File: config.mk
export PLATFORM = ihp-sg13g2
export DESIGN_NAME = pwm_ramp_ctrl
export DESIGN_NICKNAME = d
export VERILOG_FILES = /design/src/rtl/pwm_ramp_ctrl.sv
export SDC_FILE = /design/constraint.sdc
export NUM_CORES = 1
export LEC_CHECK = 0
export BUFFER_PORTS_ARGS = -buffer_cell sg13g2_buf_4
export CELL_PAD_IN_SITES_DETAIL_PLACEMENT = 1
export CELL_PAD_IN_SITES_GLOBAL_PLACEMENT = 1
export CORE_MARGIN = 24
export CORE_UTILIZATION = 44
export CTS_CLUSTER_DIAMETER = 50
export DETAILED_ROUTE_END_ITERATION = 12
export PLACE_DENSITY = 0.78
export SLEW_MARGIN = 15
export SYNTH_ARGS = -nofsm -noshare
export SYNTH_HDL_FRONTEND = slang
export SYNTH_SLANG_ARGS = --single-unit
File: constraint.sdc
create_clock -name clk -period 3.8 [get_ports clk]
set_input_delay 0.19 -clock clk [delete_from_list [all_inputs] [get_ports clk]]
set_output_delay 0.19 -clock clk [all_outputs]
set_load 0.03 [all_outputs]
File: src/rtl/pwm_ramp_ctrl.sv
// Purpose : soft-start sequencer driving enable/period/dutty of one pwm generator; ramps duty
//           toward a commanded target one step per PWM frame, holds it, and ramps down on stop.
// Latency : all outputs registered; changes appear 1 clk after command acceptance or frame_end.
// Backpr. : cmd_ready high only in IDLE and HOLD (and low in HOLD while stop is asserted).
// Ports   : clk/rst (async active-high); cmd_valid/cmd_ready/cmd_period/cmd_duty/cmd_step
//           command handshake; stop ramp-down request; pwm_enable/pwm_period/pwm_dutty to pwm;
//           busy (RAMP|STOP), done (ramp-down complete pulse), err (rejected command pulse).
module pwm_ramp_ctrl #(
    parameter int unsigned TICK_DIV = 100
) (
    input  logic        clk,
    input  logic        rst,
    input  logic        cmd_valid,
    output logic        cmd_ready,
    input  logic [31:0] cmd_period,
    input  logic [31:0] cmd_duty,
    input  logic [15:0] cmd_step,
    input  logic        stop,
    output logic        pwm_enable,
    output logic [31:0] pwm_period,
    output logic [31:0] pwm_dutty,
    output logic        busy,
    output logic        done,
    output logic        err
);

    localparam int TW = (TICK_DIV > 2) ? $clog2(TICK_DIV) : 1;

    typedef enum logic [1:0] {IDLE, RAMP, HOLD, STOP} state_t;

    state_t      state, nxt_state;
    logic [TW-1:0] tick_cnt;
    logic        tick;
    logic [31:0] frame_cnt;
    logic        frame_end;

    logic [31:0] target, nxt_target;
    logic [15:0] step, nxt_step;
    logic [31:0] pend_period, nxt_pend_period;
    logic        pend, nxt_pend;
    logic        nxt_enable, nxt_done, nxt_err;
    logic [31:0] nxt_period, nxt_dutty;

    logic        accept, cmd_ok;
    logic [32:0] sum_up, diff_dn, tgt33;
    logic [31:0] stepped;

    // Free-running microsecond tick.
    assign tick = (tick_cnt == TW'(TICK_DIV - 1));

    always_ff @(posedge clk or posedge rst) begin
        if (rst)       tick_cnt <= '0;
        else if (tick) tick_cnt <= '0;
        else           tick_cnt <= tick_cnt + 1'b1;
    end

    // Frame counter: one frame is pwm_period+1 ticks, held at 0 while disabled.
    assign frame_end = pwm_enable & tick & (frame_cnt == pwm_period);

    always_ff @(posedge clk or posedge rst) begin
        if (rst)             frame_cnt <= '0;
        else if (!pwm_enable) frame_cnt <= '0;
        else if (tick)       frame_cnt <= (frame_cnt == pwm_period) ? 32'd0 : frame_cnt + 32'd1;
    end

    // Stop wins over a same-cycle command in HOLD, so ready drops with it.
    assign cmd_ready = (state == IDLE) | ((state == HOLD) & ~stop);
    assign busy      = (state == RAMP) | (state == STOP);
    assign accept    = cmd_valid & cmd_ready;
    assign cmd_ok    = (cmd_period != 32'd0) && (cmd_duty <= cmd_period);

    // One step toward target, computed in 33 bits and clamped so it never overshoots or wraps.
    always_comb begin
        tgt33   = {1'b0, target};
        sum_up  = {1'b0, pwm_dutty} + {17'b0, step};
        diff_dn = {1'b0, pwm_dutty} - {17'b0, step};
        if (pwm_dutty < target)
            stepped = (sum_up >= tgt33) ? target : sum_up[31:0];
        else
            stepped = (diff_dn[32] || (diff_dn < tgt33)) ? target : diff_dn[31:0];
    end

    always_comb begin
        nxt_state       = state;
        nxt_enable      = pwm_enable;
        nxt_period      = pwm_period;
        nxt_dutty       = pwm_dutty;
        nxt_target      = target;
        nxt_step        = step;
        nxt_pend_period = pend_period;
        nxt_pend        = pend;
        nxt_done        = 1'b0;
        nxt_err         = 1'b0;

        case (state)
            IDLE: begin
                if (accept) begin
                    if (!cmd_ok) begin
                        nxt_err = 1'b1;
                    end else begin
                        nxt_enable = 1'b1;
                        nxt_period = cmd_period;
                        nxt_dutty  = (cmd_step != 16'd0) ? 32'd0 : cmd_duty;
                        nxt_target = cmd_duty;
                        nxt_step   = cmd_step;
                        nxt_pend   = 1'b0;
                        nxt_state  = ((cmd_step != 16'd0) && (cmd_duty != 32'd0)) ? RAMP : HOLD;
                    end
                end
            end

            RAMP: begin
                if (frame_end) begin
                    // A retarget from HOLD spends its first boundary updating the period only.
                    if (pend) begin
                        nxt_period = pend_period;
                        nxt_pend   = 1'b0;
                        if (pwm_dutty == target) nxt_state = HOLD;
                    end else begin
                        nxt_dutty = stepped;
                        if (stepped == target) nxt_state = HOLD;
                    end
                end
            end

            HOLD: begin
                if (frame_end && pend) begin
                    nxt_period = pend_period;
                    nxt_pend   = 1'b0;
                    if (step == 16'd0) nxt_dutty = target;
                end
                if (accept) begin
                    if (!cmd_ok) begin
                        nxt_err = 1'b1;
                    end else begin
                        nxt_target      = cmd_duty;
                        nxt_step        = cmd_step;
                        nxt_pend_period = cmd_period;
                        nxt_pend        = 1'b1;
                        if (cmd_step != 16'd0) nxt_state = RAMP;
                    end
                end
            end

            STOP: begin
                if (frame_end) begin
                    if (pwm_dutty == 32'd0) begin
                        nxt_enable = 1'b0;
                        nxt_period = 32'd0;
                        nxt_pend   = 1'b0;
                        nxt_done   = 1'b1;
                        nxt_state  = IDLE;
                    end else if (pend) begin
                        nxt_period = pend_period;
                        nxt_pend   = 1'b0;
                    end else begin
                        nxt_dutty = stepped;
                    end
                end
            end

            default: nxt_state = IDLE;
        endcase

        // Stop overrides any transition chosen above; a zero step would never reach 0.
        if (stop && ((state == RAMP) || (state == HOLD))) begin
            nxt_target = 32'd0;
            nxt_state  = STOP;
            if (step == 16'd0) nxt_step = 16'd1;
        end
    end

    always_ff @(posedge clk or posedge rst) begin
        if (rst) begin
            state       <= IDLE;
            pwm_enable  <= 1'b0;
            pwm_period  <= '0;
            pwm_dutty   <= '0;
            target      <= '0;
            step        <= '0;
            pend_period <= '0;
            pend        <= 1'b0;
            done        <= 1'b0;
            err         <= 1'b0;
        end else begin
            state       <= nxt_state;
            pwm_enable  <= nxt_enable;
            pwm_period  <= nxt_period;
            pwm_dutty   <= nxt_dutty;
            target      <= nxt_target;
            step        <= nxt_step;
            pend_period <= nxt_pend_period;
            pend        <= nxt_pend;
            done        <= nxt_done;
            err         <= nxt_err;
        end
    end

endmodule

* Word level (Yosys, flattened, before mapping) *
Cells that the tools add are included.

storage, ports and cells
  register bits = 189
  input port bits = 84
  logic and storage cells = 145

operators by class
  equal/unequal tests = 27
  bitwise logic cells = 7
  muxes and demuxes = 66
  $lt $le $gt $ge = 4
  add/sub/neg operators = 4
  reductions and logical operators = 25

operator list
  operator                                        number
  two-way mux 32 bit                              26
  case mux 32 bit (4 select lines)                2
  == test 32 bit                                  3
  two-way mux 16 bit                              5
  nonzero test 32 bit                             2
  adder 32 x 16 -> 33 bit                         1
  >= comparator 33 x 32 -> 1 bit                  1
  less-than comparator 33 x 32 -> 1 bit           1
  subtractor 32 x 16 -> 33 bit                    1
  adder 32 x 1 -> 32 bit (second input constant)  1
  <= comparator 32 bit                            1
  logical NOT 32 bit                              1
  less-than comparator 32 bit                     1
  two-way mux 2 bit                               13
  != test 3 x 2 -> 1 bit (second input constant)  7
  logical NOT 16 bit                              1
  two-way mux 1 bit                               16
  nonzero test 16 bit                             1
  != test 2 bit (second input constant)           6
  AND reduction 10 bit                            1
  AND reduction 5 bit                             2
  AND reduction 3 bit                             3
  != test 2 x 1 -> 1 bit (second input constant)  4
  != test 4 x 3 -> 1 bit (second input constant)  2
  18 further kinds                                31

* Depth between registers and ports, before layout *
Gate-level depths: netlist of the first run.

  depth in word-level cells = 11
  gate-level depth with buffers = 28
  depth with buffers taken out = 18

* Worst setup path before layout of the first run *
No wires, ideal clock.

  path kind = register to register
  start = register pwm_dutty[12]
  end = register state[0]
  path slack = 550 ps
  cell stages (with the launch flop) = 29
  buffers on the path = 10
  data arrival time = 3124 ps
  data required time = 3674 ps
  setup time = 126 ps
  clock period less this slack = 3250 ps
  cells stage by stage = dfrbpq_1 > buf_4 > xor2_1 > buf_2 > and2_1 > buf_8 > and4_1 > buf_2 > and2_1 > o21ai_1 > buf_1 > a21oi_1 > buf_2 > mux2_1 > a221oi_1 > buf_4 > nand2_1 > nor3_2 > a221oi_1 > buf_4 > and2_1 > buf_4 > buf_8 > a221oi_1 > o21ai_1 > or4_1 > nor4_2 > a21oi_2 > nand3b_1

between the ends
  longest elaborated chain between the ends = 8

ends and longest elaborated chain
  item                                   line  text
  from (decl)                            21    output logic [31:0] pwm_dutty,
  from (signal assigned)                 189   pwm_dutty <= nxt_dutty;
  subtractor 32 x 16 -> 33 bit           76    diff_dn = {1'b0, pwm_dutty} - {17'b0, step};
  less-than comparator 33 x 32 -> 1 bit  80    stepped = (diff_dn[32] || (diff_dn < tgt33)) ? target : diff_dn[31:0];
  logical OR 1 bit                       80
  two-way mux 32 bit                     80
  two-way mux 32 bit                     77    if (pwm_dutty < target)
  == test 32 bit                         121   if (stepped == target) nxt_state = HOLD;
  != test 4 x 3 -> 1 bit (no line)       -
  AND reduction 10 bit (no line) (*)     -
  to (signal assigned)                   186   state <= nxt_state;
  to (decl)                              31    state_t state, nxt_state;

Mark *: on every way between the ends. The rest lies on a longest branch, timed or not.
A chain may end at the register's enable or synchronous reset.

* Final worst setup path of the first run *
  start = register pwm_dutty[4]
  end = register state[1]

The elaborated chain is that of the path after synthesis.

==> results of run 1 <==
[worst max-delay path: stages (launching register included)]
cell	delay, ps
dfrbpq_2	220
nor2b_2	120
o21ai_1	160
a21o_2	180
nand4_1	220
o21ai_1	240
buf_8	150
buf_1	130
a21oi_2	100
nand3b_1	120
o21ai_1	120
and3_1	160
nand4_1	210
a221oi_1	220
buf_2	130
buf_4	120
o21ai_1	100
a221oi_1	280
o21ai_1	100
or4_1	230
nor4_2	120
a21oi_2	100
o21ai_1	110
[timing repair]
item,in CTS,in global routing
resized for setup,1,70
pin swaps,1,43
hold buffers,0,0
setup endpoints to repair,2,32
setup buffers,0,61
[cell usage after synthesis, drive strengths merged (65+ instances only)]
| library cell | number |
|---|---|
| buf | 385 |
| nand2 | 294 |
| o21ai | 266 |
| nor2 | 231 |
| dfrbpq | 189 |
| a21oi | 138 |
| xnor2 | 116 |
| a221oi | 113 |
| inv | 110 |
| a22oi | 105 |
| nand2b | 90 |
| mux2 | 80 |
| nand3 | 72 |
| nor2b | 69 |
| nand4 | 65 |
| nor4 | 65 |
[logic make-up (layout without fill, tap and decap cells)]
kind of cell / Yosys count / in the layout / synth area share, %
mux: 82 / 82 / 4.48
flops: 189 / 189 / 27.1
compound gates: 667 / 667 / 20.7
xor+xnor: 152 / 152 / 6.47
buf+inv: 495 / 700 / 12.6
simple gates: 1106 / 1106 / 28.7
[worst min-delay path by stage]
stage                     slack (ps)                  start                    end  cells past startpoint
after detailed placement         290  tick_cnt[4]$_DFF_PP0_  tick_cnt[4]$_DFF_PP0_                      1
final                             50           cmd_step[10]     step[10]$_DFF_PP0_                      3
after CTS                         10              cmd_valid          err$_DFF_PP0_                      3
after global routing              10           cmd_step[13]     step[13]$_DFF_PP0_                      3
after floorplan                  270  tick_cnt[4]$_DFF_PP0_  tick_cnt[4]$_DFF_PP0_                      1
after global placement           280  tick_cnt[4]$_DFF_PP0_  tick_cnt[4]$_DFF_PP0_                      1
[metrics by stage]
stage | setup slack [ps] | TNS [ps] | std cells | power [mW]
global placement | 114 | 0 | 2782 | 13.5
detailed placement | -54.5 | -80.5 | 2783 | 13.7
global route | -82.3 | -149 | 2896 | 18.2
finish | 24.6 | 0 | 2896 | 17.3
CTS | 5.61 | 0 | 2835 | 16.5
floorplan | 195 | 0 | 2691 | 11.1
[report_power, final]
group,switching (mW),total (mW),internal [mW]
logic,6.56,10.5,3.96
clock network,0.780,2.65,1.87
registers,0.557,4.15,3.59
total,7.89,17.3,9.42
[flip-flops by register name, indices dropped and copies added (netlist names)]
name         cells
frame_cnt       32
pend_period     32
pwm_dutty       32
pwm_period      32
target          32
step            16
tick_cnt         7
state            2
done             1
err              1
pend             1
pwm_enable       1
[per-layer routing]
| metal | routed length (um) | up-vias | global-route usage [%] |
|---|---|---|---|
| Metal5 | 343 | - | 0.00961 |
| Metal4 | 7760 | 34 | 0.983 |
| Metal3 | 47400 | 1013 | 20.2 |
| Metal2 | 52500 | 10200 | 31.0 |
| Metal1 | - | 9860 | - |
[area by class of cell]
type                            instances  share of cell area (%)
Clock buffer                           49                    5.83
Inverter                              110                    1.58
Multi-Input combinational cell       2007                    54.2
Sequential cell                       189                    24.3
Clock inverter                          3                  0.0428
Timing Repair Buffer                  538                    14.0
==> results by group, run 1 <==
Synth
  • Yosys reg bits: 189
  • Ys flop type: dfrbpq_1
  • Unique masters post-synth: 40
  • YS warnings: 1
  • Post-Syn Area: 34,100 um2
  • Seq/Total Area, Yosys: 27.1%
  • Synth top area cells: dfrbpq_1, o21ai_1, nand2_1
  • Top cell type's share of synthesized area: 27.1%
  • Post-Syn Nets: 2,775
  • Cells after Synth: 2,691
  • Mapped Avg Cell Area: 12.7 um2
  • Area leader, netlist: dfrbpq_1

STA
  • Hold slack: 51.9 ps
  • Max-slew headroom: 77.9%
  • Tightest Pin Transition: 555 ps
  • Final Critical Period: 3780 ps
  • Fin Clk Skew: 8.82 ps
  • Max Fclk: 265 MHz
  • Max-fanout violation count: 1
  • Max-slew violations: 0
  • Final setup vio count: 0
  • Fin. Hold Viols: 0
  • Crit share post-route: 99.4%

Power and ir drop
  • Pwr Density: 454 nW/um2
  • Pleak: 2340 nW
  • VDD IR max: 9380 uV

CTS
  • CTS sink cnt: 189
  • CTS H-tree depth: 5
  • Clock Latency Late Sink: 310 ps
  • Maximum clock insertion buffer count: 3
  • TritonCTS clock tree: built
  • Clk root buf: buf_16
  • CTS buffer count: 49
  • Clock Pin Slew Worst Setup and Hold Paths: 30 ps

Detailed routing
  • Routed length per instance: 37.3 um
  • Detail Route Antenna Nets: 0
  • Post-route DRC: 0
  • WL final: 108 mm
  • Initial DRC Count: 1,805
  • DRT Pass-1 Iters: 5
  • Via density: 7.29
  • Vias: 21,100

GRT
  • GR Util All Layers: 12.8%
  • Vias in the first global route: 20,800
  • First-pass GRT wire length: 158 mm
  • Overflow left after global routing: 0
  • Largest net degree at the start of global routing: 17
  • Initial antenna violation count: 0

Finish
  • Storage element area: 9280 um2
  • Design area: 38,100 um2
  • Multi-input gate area: 20,700 um2
  • Fillers: 5,564
  • Most common cell after layout, fill and taps aside: buf_1
  • NumNets Final: 2,979
  • Post-layout util: 49.6%
  • Area grow syn2layout: 11.8%
  • Layout cell share with drive strength beyond 1: 11.7%
  • Most frequent cells in the layout: buf_1, nand2_1, o21ai_1
  • Inserted Diodes: 0

Placement
  • Placed inst area: 35,100 um2
  • Final Wtd Congestion: 0.561
  • Post-DP HPWL: 87.2 mm
  • IO Port Bufs: 152

Setup path
  • Worst reg-to-reg setup slack: 20 ps
  • Crit path launch type: register
  • Crit-path max FO: 8
  • Critical Path Sink: state[1]$_DFFE_PP0P_
  • Worst setup EP type: register
  • Cells on worst reg2reg path: 22
  • CP Class: register to register
  • Worst Path Arrival: 3940 ps
  • Critical path startpoint: pwm_dutty[4]$_DFFE_PP0P_
  • Reg2reg end: state[1]$_DFFE_PP0P_
  • Required @ worst endpoint: 3960 ps
  • RR Startpoint: pwm_dutty[4]$_DFFE_PP0P_

Run status
  • Failing checks: max-fanout violations
  • Status: finished with violations

Floorplan
  • Die ar.: 107,000 um2
  • Starting Density: 44.4%
  • Ports: 153
  • Row count: 73
  • Die width: 326 um
  • Tapcell Cnt: 0
  • Die Height: 326 um
  • CORE AREA: 76,800 um2

Flow run
  • Max Cap Viol: 0

Hold path
  • Hold crit path type: primary input to register
(Power assumes the default switching activity.)
==> run 2: changes to the inputs <==
--- a/config.mk
+++ b/config.mk
@@ -8,11 +8,12 @@
 export BUFFER_PORTS_ARGS = -buffer_cell sg13g2_buf_4
 export CELL_PAD_IN_SITES_DETAIL_PLACEMENT = 1
 export CELL_PAD_IN_SITES_GLOBAL_PLACEMENT = 1
+export CORE_ASPECT_RATIO = 1.75
 export CORE_MARGIN = 24
 export CORE_UTILIZATION = 44
 export CTS_CLUSTER_DIAMETER = 50
 export DETAILED_ROUTE_END_ITERATION = 12
-export PLACE_DENSITY = 0.78
+export PLACE_DENSITY_LB_ADDON = 0.1
 export SLEW_MARGIN = 15
 export SYNTH_ARGS = -nofsm -noshare
 export SYNTH_HDL_FRONTEND = slang
==> results by group, run 2 (synthesis results as in run 1) <==
Detailed routing
  • Metal2 WL: 59.8 mm
  • Initial DRC Count: 1,870
  • Via density: 7.26
  • Metal4 WL: 13.5 mm
  • Routed length per instance: 38.6 um
  • Detail Route Antenna Nets: 0
  • Vias: 21,600
  • WL final: 115 mm
  • Metal3 WL: 41.4 mm
  • Post-route DRC: 0
  • DRT Pass-1 Iters: 5

GRT
  • GR Util All Layers: 13.7%
  • Vias in the first global route: 20,600
  • Largest net degree at the start of global routing: 17
  • Initial antenna violation count: 0
  • First-pass GRT wire length: 165 mm
  • Overflow left after global routing: 0

CTS
  • CTS H-tree depth: 5
  • CTS buffer count: 49
  • TritonCTS clock tree: built
  • Maximum clock insertion buffer count: 3
  • Clk root buf: buf_16
  • Clock Pin Slew Worst Setup and Hold Paths: 30 ps
  • Clock Latency Late Sink: 300 ps
  • CTS sink cnt: 189

Finish
  • Layout cell share with drive strength beyond 1: 11.8%
  • NumNets Final: 3,058
  • Area grow syn2layout: 13.6%
  • Most common cell after layout, fill and taps aside: buf_1
  • Post-layout util: 50.8%
  • Inserted Diodes: 0
  • Fillers: 5,593
  • Most frequent cells in the layout: buf_1, nand2_1, o21ai_1

STA
  • Fin. Hold Viols: 0
  • Max-slew headroom: 79.5%
  • Final setup TNS: 0 ps
  • Fin Clk Skew: 14.5 ps
  • Max-slew violations: 0
  • Final Critical Period: 3750 ps
  • Tightest Pin Transition: 513 ps
  • Hold slack: 60.3 ps
  • Crit share post-route: 98.6%
  • Max Fclk: 267 MHz
  • RSZ-0062 raised after global routing: true
  • Final setup vio count: 0
  • Max-fanout violation count: 1

Setup path
  • Worst path max stage delay: 270 ps
  • Required @ worst endpoint: 3970 ps
  • Worst setup EP type: register
  • Crit-path slowest cell: a221oi_1
  • Crit path launch type: register
  • CP Class: register to register
  • WP buf/inv: 5
  • Crit-path max FO: 8
  • Family with the most delay on the worst path: simple AND/OR/NAND/NOR gates
  • Worst Path Arrival: 3910 ps
  • Crit-path cells: nor2b_1 -> o21ai_1 -> a21o_2 -> and4_1 -> a22oi_1 -> buf_8 -> buf_1 -> buf_8 -> nor3_2 -> mux2_1 -> o21ai_1 -> and3_1 -> nand4_1 -> a221oi_1 -> buf_4 -> buf_8 -> a22oi_1 -> nand3_1 -> nand4_1 -> or4_1 -> nor4_2 -> a21oi_2 -> nand3b_1
  • Most common cell on crit path: buf_8

Floorplan
  • Ports: 153
  • Tapcell Cnt: 0
  • Die ar.: 108,000 um2
  • Die Height: 416 um
  • Die width: 258 um
  • Row count: 96
  • Starting Density: 44.7%
  • CORE AREA: 76,300 um2

Power and ir drop
  • Pleak: 2270 nW
  • VDD IR max: 11,900 uV
  • Pwr Density: 462 nW/um2

Run status
  • Status: finished with violations
  • Failing checks: max-fanout violations

Flow run
  • Max Cap Viol: 0

Placement
  • Post-DP HPWL: 95.8 mm
  • Final Wtd Congestion: 0.570
  • IO Port Bufs: 152

Hold path
  • Hold crit path type: primary input to register
==> run 2: changes by cell type in the layout (fill, tap and decap cells not counted), moves of 4 or more <==
cell      before  now
dfrbpq_2      14   10
dfrbpq_1     175  179
buf_1        327  384
buf_2         38   57
==> run 2: worst min-delay path: stages <==
cell and delay (ps):
buf_4 60, nand2_1 30, o21ai_1 40
==> run 2: area by class of cell <==
type	instances	area [um2]	share of cell area, %
clock buffers	49	2220	5.74
clock inverters	3	16.3	0.0421
inverters	110	604	1.56
multi-input cells	2007	20700	53.4
flip-flops and latches	189	9280	23.9
repair buffers	617	5950	15.4
==> run 2: stage by stage <==
step / setup slack [ps] / power (mW) / std cells / instance area, um2
after floorplan: 195 / 11.1 / 2691 / 34100
after global placement: -148 / 14.3 / 2857 / 35800
after detailed placement: -211 / 14.5 / 2857 / 35800
after CTS: 3.12 / 17.4 / 2923 / 38200
after global routing: -145 / 18.9 / 2975 / 38700
final: 54.7 / 17.9 / 2975 / 38700
==> run 2: metal layers <==
| metal | up-vias | part of all wire (%) | global-route usage (%) |
|---|---|---|---|
| Metal1 | 10000 | - | - |
| Metal2 | 10500 | 52 | 36.6 |
| Metal3 | 1131 | 36 | 17.2 |
| Metal4 | 13 | 12 | 3.41 |
| Metal5 | - | 0.047 | 0 |
==> run 2: what timing repair did <==
item                                    in CTS  in global routing
endpoints found under the hold margin        1                  1
gates resized for setup                      5                 50
hold buffers                                 1                  1
pin swaps                                   14                 54
setup buffers                               13                 52
endpoints found under the setup margin      23                 29
==> run 2: worst paths after layout <==
check	depth (start not counted)	slack, ps	endpoint	startpoint
worst max-delay path	23	50	state[0]$_DFFE_PP0P_	pwm_dutty[3]$_DFFE_PP0P_
worst min-delay path	3	60	step[13]$_DFF_PP0_	cmd_step[13]
max in group asynchronous	6	2380	pwm_dutty[20]$_DFFE_PP0P_	rst
worst min register to register	1	310	tick_cnt[3]$_DFF_PP0_	tick_cnt[3]$_DFF_PP0_
worst max register to register	23	50	state[0]$_DFFE_PP0P_	pwm_dutty[3]$_DFFE_PP0P_
min in group asynchronous	2	240	target[5]$_DFFE_PP0P_	rst
==> run 2: where the power goes <==
group	internal (mW)	switching [mW]
registers	3.59	0.510
clock network	1.87	0.808
logic	4.24	6.86
total	9.70	8.18
